$ cat config.mk
export PLATFORM = ihp-sg13g2
export DESIGN_NAME = apb_master_mp
export DESIGN_NICKNAME = d
export VERILOG_FILES = /design/src/rtl/apb_master_mp.sv
export SDC_FILE = /design/constraint.sdc
export NUM_CORES = 1
export LEC_CHECK = 0
export BUFFER_PORTS_ARGS = -buffer_cell sg13g2_buf_2
export CAP_MARGIN = 20
export CORE_ASPECT_RATIO = 0.8
export CORE_MARGIN = 20
export CORE_UTILIZATION = 35
export CTS_CLUSTER_SIZE = 5
export DETAILED_ROUTE_END_ITERATION = 10
export GPL_TIMING_DRIVEN = 0
export SLEW_MARGIN = 20
export SYNTH_ARGS = -nofsm -noshare
export SYNTH_HDL_FRONTEND = slang
export SYNTH_SLANG_ARGS = --single-unit
export TNS_END_PERCENT = 5
$ cat constraint.sdc
create_clock -name PCLK -period 1.3 [get_ports PCLK]
set_input_delay 0.195 -clock PCLK [delete_from_list [all_inputs] [get_ports PCLK]]
set_output_delay 0.195 -clock PCLK [all_outputs]
set_load 0.02 [all_outputs]
$ cat src/rtl/apb_master_mp.sv
// rtl/apb_master_mp.sv - APB master bridging a valid/ready request port onto NUM_SLAVES one-hot selects
// Address bits [SLV_SHIFT +: SW] pick the slave; decode errors and wait-state timeouts answer with RSP_ERR.

module apb_master_mp #(
    parameter int ADDR_WIDTH     = 32,
    parameter int DATA_WIDTH     = 32,
    parameter int NUM_SLAVES     = 4,
    parameter int SLV_SHIFT      = 12,
    parameter int TIMEOUT_CYCLES = 256
) (
    input  logic                             PCLK,
    input  logic                             PRESET,
    input  logic                             REQ_VALID,
    output logic                             REQ_READY,
    input  logic                             REQ_WRITE,
    input  logic [ADDR_WIDTH-1:0]            REQ_ADDR,
    input  logic [DATA_WIDTH-1:0]            REQ_WDATA,
    input  logic [DATA_WIDTH/8-1:0]          REQ_STRB,
    input  logic [2:0]                       REQ_PROT,
    output logic                             RSP_VALID,
    output logic [DATA_WIDTH-1:0]            RSP_RDATA,
    output logic                             RSP_ERR,
    output logic                             RSP_TIMEOUT,
    output logic [ADDR_WIDTH-1:0]            PADDR,
    output logic [2:0]                       PPROT,
    output logic [NUM_SLAVES-1:0]            PSEL,
    output logic                             PENABLE,
    output logic                             PWRITE,
    output logic [DATA_WIDTH-1:0]            PWDATA,
    output logic [DATA_WIDTH/8-1:0]          PSTRB,
    input  logic [NUM_SLAVES-1:0]            PREADY,
    input  logic [NUM_SLAVES*DATA_WIDTH-1:0] PRDATA,
    input  logic [NUM_SLAVES-1:0]            PSLVERR,
    output logic [1:0]                       STATE
);

    localparam int SW = (NUM_SLAVES > 1) ? $clog2(NUM_SLAVES) : 1;
    localparam int SB = DATA_WIDTH / 8;
    localparam int CW = (TIMEOUT_CYCLES > 1) ? $clog2(TIMEOUT_CYCLES + 1) : 1;
    localparam logic [CW-1:0] TO_LAST = (TIMEOUT_CYCLES > 0) ? CW'(TIMEOUT_CYCLES - 1) : '0;

    typedef enum logic [1:0] {
        S_IDLE   = 2'd0,
        S_SETUP  = 2'd1,
        S_ACCESS = 2'd2,
        S_BAD    = 2'd3
    } state_t;

    state_t                r_state;
    state_t                w_next;

    logic [ADDR_WIDTH-1:0] r_addr;
    logic [DATA_WIDTH-1:0] r_wdata;
    logic [SB-1:0]         r_strb;
    logic [2:0]            r_prot;
    logic                  r_write;
    logic [SW-1:0]         r_idx;
    logic [CW-1:0]         r_wait_cnt;

    logic                  r_rsp_valid;
    logic                  r_rsp_err;
    logic                  r_rsp_timeout;
    logic [DATA_WIDTH-1:0] r_rsp_rdata;

    logic [SW-1:0]         w_req_idx;
    logic                  w_idx_ok;
    logic                  w_accept;
    logic                  w_done;
    logic                  w_abort;
    logic                  w_decode_err;
    logic                  w_wait_inc;
    logic                  w_sel_ready;
    logic                  w_sel_err;
    logic [DATA_WIDTH-1:0] w_sel_rdata;
    logic [NUM_SLAVES-1:0] w_onehot;

    assign w_req_idx = REQ_ADDR[SLV_SHIFT +: SW];
    assign w_idx_ok  = 32'(w_req_idx) < NUM_SLAVES;
    assign w_accept  = REQ_VALID && (r_state == S_IDLE);

    // Only the latched slave's handshake lines are looked at; everyone else is ignored.
    always_comb begin
        w_sel_ready = 1'b0;
        w_sel_err   = 1'b0;
        w_sel_rdata = '0;
        w_onehot    = '0;
        for (int i = 0; i < NUM_SLAVES; i++) begin
            if (r_idx == SW'(i)) begin
                w_sel_ready = PREADY[i];
                w_sel_err   = PSLVERR[i];
                w_sel_rdata = PRDATA[i*DATA_WIDTH +: DATA_WIDTH];
                w_onehot[i] = 1'b1;
            end
        end
    end

    always_ff @(posedge PCLK) begin
        if (PRESET) begin
            r_state <= S_IDLE;
        end else begin
            r_state <= w_next;
        end
    end

    always_comb begin
        w_next       = r_state;
        w_done       = 1'b0;
        w_abort      = 1'b0;
        w_decode_err = 1'b0;
        w_wait_inc   = 1'b0;
        REQ_READY    = 1'b0;
        PSEL         = '0;
        PENABLE      = 1'b0;
        case (r_state)
            S_IDLE: begin
                REQ_READY = 1'b1;
                if (REQ_VALID) begin
                    if (w_idx_ok) begin
                        w_next = S_SETUP;
                    end else begin
                        w_decode_err = 1'b1;
                    end
                end
            end
            S_SETUP: begin
                PSEL   = w_onehot;
                w_next = S_ACCESS;
            end
            S_ACCESS: begin
                PSEL    = w_onehot;
                PENABLE = 1'b1;
                // A ready slave wins over a timeout landing on the same cycle.
                if (w_sel_ready) begin
                    w_next = S_IDLE;
                    w_done = 1'b1;
                end else if ((TIMEOUT_CYCLES > 0) && (r_wait_cnt == TO_LAST)) begin
                    w_next  = S_IDLE;
                    w_abort = 1'b1;
                end else begin
                    w_wait_inc = 1'b1;
                end
            end
            default: begin
                w_next = S_IDLE;
            end
        endcase
    end

    always_ff @(posedge PCLK) begin
        if (PRESET) begin
            r_addr        <= '0;
            r_wdata       <= '0;
            r_strb        <= '0;
            r_prot        <= '0;
            r_write       <= 1'b0;
            r_idx         <= '0;
            r_wait_cnt    <= '0;
            r_rsp_valid   <= 1'b0;
            r_rsp_err     <= 1'b0;
            r_rsp_timeout <= 1'b0;
            r_rsp_rdata   <= '0;
        end else begin
            r_rsp_valid   <= w_done | w_abort | w_decode_err;
            r_rsp_err     <= (w_done & w_sel_err) | w_abort | w_decode_err;
            r_rsp_timeout <= w_abort;
            r_rsp_rdata   <= (w_done && !r_write && !w_sel_err) ? w_sel_rdata : '0;
            if (w_accept) begin
                r_addr  <= REQ_ADDR;
                r_wdata <= REQ_WDATA;
                r_strb  <= REQ_STRB;
                r_prot  <= REQ_PROT;
                r_write <= REQ_WRITE;
                r_idx   <= w_req_idx;
            end
            if (r_state == S_SETUP) begin
                r_wait_cnt <= '0;
            end else if (w_wait_inc || w_abort) begin
                r_wait_cnt <= r_wait_cnt + CW'(1);
            end
        end
    end

    assign PADDR       = r_addr;
    assign PWDATA      = r_wdata;
    assign PSTRB       = r_strb;
    assign PPROT       = r_prot;
    assign PWRITE      = r_write;
    assign RSP_VALID   = r_rsp_valid;
    assign RSP_ERR     = r_rsp_err;
    assign RSP_TIMEOUT = r_rsp_timeout;
    assign RSP_RDATA   = r_rsp_rdata;
    assign STATE       = r_state;

endmodule
-- Word-level counts from Yosys, hierarchy flattened
Cells that the tools add are included.
- register bits after elaboration: 120
- output and inout bits: 115
- logic and storage cells: 68
- add/subtract/negate cells: 1
- equality and inequality tests: 8
- multiplexer cells: 31
- bitwise operators: 4
- reductions and logical operators: 12
- operators by type and width (cell ; count):
    $mux 32 ; 4
    $mux 1 ; 22
    $add 9x1->9 const B ; 1
    $eq 9x8->1 const B ; 1
    $eq 2x2->1 const B ; 3
    $mux 2 ; 3
    $pmux 2 s3 ; 1
    $reduce_or 2->1 ; 3
    $eq 2x1->1 const B ; 2
    $logic_not 2->1 ; 2
    $mux 4 ; 1
    $logic_and 1x1->1 ; 3
    $ne 3x3->1 const B ; 1
    $logic_not 1->1 ; 2
    $ne 2x2->1 const B ; 1
    $or 1x1->1 ; 2
    $reduce_and 2->1 ; 1
    $and 1x1->1 ; 1
    $logic_or 1x1->1 ; 1
    $not 1->1 ; 1

-- Depth between registers and ports, before layout
- depth in word-level cells: 11
- depth in mapped cells: 8
- mapped depth without buffers: 5

-- Worst setup path before layout
OpenSTA, ideal clock, no wires.
- path kind: reg-to-reg
- start point: register, netlist name PADDR[12]
- end point: register r_rsp_rdata[12] (netlist: RSP_RDATA[12])
- setup time: 118 ps
- arrival: 1111 ps
- path slack: 71 ps
- cell stages (with the launch flop): 5
- path buffers: 2
- period minus slack after synthesis: 1229 ps
- cell sequence: dfrbpq_1 > buf_16 > buf_1 > mux4_1 > nor2b_2
- RTL lines (item ; line ; RTL):
    end signal: assignment ; 166 ; r_rsp_rdata <= (w_done && !r_write && !w_sel_err) ? w_sel_rdata : '0;
    end: declaration ; 63 ; logic [DATA_WIDTH-1:0] r_rsp_rdata;

==> reports/qor.yml <==
worst_setup_path:
  crit_path_top_delay_cell: "dfrbpq_2"
  path_cells: "buf_16 -> buf_16 -> buf_16 -> a21oi_2 -> and2_2 -> buf_8"
  endpoint_kind: "primary output"
  path_class: "flop to primary output"
  ff2ff_path_depth: 8
  slowest_delay_ns: 0.21
  crit_top_cell: "buf_16"
  worstPathArrival_ns: 1.08
  crit_fanout: 5
  cp.required_ns: 1.11
  crit_path_start_kind: "flop"
routing:
  ant_nets: 0
  detail_route.wl_per_cell_um: 29.0
  drt_iter0_markers: 234
  wl_mm: 32.5
  firstDrtPassIters: 4
  vias_per_cell: 4.97
  vias: 5562
  drc: 0
timing:
  rsz0062_at_grt: "yes"
  max_freq_mhz: 785
  finalHoldViolations: 0
  worstMarginPinSlew_ns: 0.301
  post-route-period-util_pct: 98.0
  max_slew_margin_pct: 88.0
  final.min_clock_period_ns: 1.27
  skew_ns: 0.00907
  finalSetupViolations: 0
  drv_fanout: 1
  maxSlewViolCount: 0
global_routing:
  grt_pass1_wl_mm: 46.6
  metal2_usage_pct: 25.5
  grtUsagemetal4_pct: 0.171
  antenna_found_initial: 0
  grt_pass1_vias: 6001
  grt_max_degree: 17
  grt_util_all_layers_pct: 9.41
  gr-total-overflow: 0
  grt_use_metal3_pct: 13.5
  busiest_layer: "Metal2"
placed_design:
  numPortBuffers: 324
  place.gp.congestion: 0.607
  placed_area_mm2: 0.0143
  place_hpwl_mm: 26.1
synth:
  ys.flop_type: "dfrbpq_1"
  avgSynthCellArea_um2: 20.4
  yosysUniqueCellTypes: 27
  synth_top_area_cell: "dfrbpq_1"
  netlist_top_cells_area: "dfrbpq_1, mux4_1, nand2_1, a21oi_1, nor2b_2"
  ys_warn_count: 1
  yosysSeqAreaShare_pct: 56.4
  ys_ff_latch: 118
  syn_inst: 503
  syn_area_mm2: 0.0102
  yosys.area.top_type_share_pct: 56.4
die:
  fp.coreArea_mm2: 0.0282
  pin_count: 326
  die_h_um: 193
  rows: 39
  chipWidth_um: 231
  floorplan.initialDensity_pct: 36.4
  die-area_mm2: 0.0447
  nWellTaps: 0
layout:
  final_common_cell: "buf_2"
  insertedDiodeCount: 0
  multi_input_area_mm2: 0.00396
  layout_common_cells: "buf_2, nand2_1, tiehi, dfrbpq_1, a21oi_1"
  nFillCells: 1458
  nets: 1321
  drive_gt1_share_pct: 40.7
  area_growth_pct: 70.4
  seq_area_mm2: 0.00579
  final_area_mm2: 0.0175
power:
  power_density_mw_per_mm2: 663
  p_leak_uw: 0.819
  ir_worst_vdd_mv: 23.1
  p_total_uw: 11600
run:
  cap_viol_max_count: 0
clock_tree:
  htree_levels: 5
  numCtsBuffers: 49
  cts_buffer_depth: 3
  cts_tree: "done"
  root_buffer: "buf_8"
  numClockSinks: 118
  path_clk_slew_ns: 0.02
  clk_latency_ns: 0.37
hold_path:
  hold_path_depth: 3
  hp-class: "primary input to flop"
outcome:
  violations: "fanout limit"
  status: "complete, but fails checks"
==> logic make-up after synthesis <==
| logic type | synth area share [%] |
|---|---|
| and+or+nand+nor | 17.7 |
| DFF | 56.4 |
| AOI/OAI and AO/OA | 6.64 |
| buffers and inverters | 5.19 |
| muxes | 12.8 |
| xor gates and xnor gates | 1.13 |
| other | 0.0708 |
==> flip-flops by register name, summed over array words and instances, names as in the netlist, 2 cells and up <==
register,flops
PPROT,3
STATE,2
PWDATA,32
PSTRB,4
PADDR,32
RSP_RDATA,32
r_wait_cnt,9
==> cells in the mapped netlist (all sizes together), types with 2 or more instances <==
| master | count |
|---|---|
| nand4 | 3 |
| xnor2 | 7 |
| and2 | 3 |
| nor3 | 3 |
| a21oi | 74 |
| nand2b | 3 |
| nor4 | 4 |
| nand2 | 151 |
| dfrbpq | 118 |
| buf | 40 |
| inv | 7 |
| nor2 | 15 |
| mux4 | 34 |
| nor2b | 32 |
| nand3 | 2 |
==> final timing paths <==
path / end / slack, ns / start
worst min register to register: PWDATA[29]$_SDFFE_PP0P_ / 0.29 / PWDATA[29]$_SDFFE_PP0P_
worst min-delay path: PADDR[22]$_SDFFE_PP0P_ / 0.008 / REQ_ADDR[22]
worst max register to register: RSP_RDATA[15]$_SDFF_PP0_ / 0.03 / PADDR[12]$_SDFFE_PP0P_
worst max-delay path: PSEL[2] / 0.03 / PADDR[12]$_SDFFE_PP0P_
==> report_power, final <==
part	switching [µW]	internal (µW)
logic	558	731
clock network	1460	3660
registers	49.7	5110
==> final cells by class <==
type,instances,area share (%)
buffer,37,2.84
tie,118,4.91
timing repair buffer,442,27.2
multi-input combinational,337,22.7
sequential,118,33.2
clock inverter,10,0.312
clock buffer,49,8.62
inverter,7,0.260
==> metal layers <==
layer	part of all wire [%]	wire length, µm
Metal2	59	19100
Metal3	39	12700
Metal4	2.2	706
Metal5	0	0
==> metrics by stage <==
step | utilization (%) | hold WS (ns) | setup TNS (ns) | std cells | setup slack [ns]
after global placement | 49.8 | 0.286 | -0.468 | 944 | -0.0671
after global routing | 62.0 | 0.00267 | -0.344 | 1118 | -0.0514
after floorplan | - | 0.299 | 0 | 620 | 0.0711
final | 62.0 | 0.00777 | 0 | 1118 | 0.0259
after detailed placement | 50.8 | 0.287 | -13.34 | 982 | -0.518
after CTS | 61.0 | 0.000296 | -0.0884 | 1109 | -0.0343
==> repair_timing <==
item | CTS | global route
gates resized for setup | 52 | 30
setup buffers | 13 | 8
pin swaps | 6 | 4
hold buffers | 56 | 3
endpoints found under the setup margin | 92 | 89
endpoints found under the hold margin | 56 | 3
==> worst max-delay path: cells and delay by family, from the launching register on <==
family                 cells  cell delay, ns
buffers and inverters      4            0.31
flip-flops                 1            0.21
AND/OR/NAND/NOR            1            0.13
AO/OA/AOI/OAI              1            0.07
(Power assumes the default switching activity.)
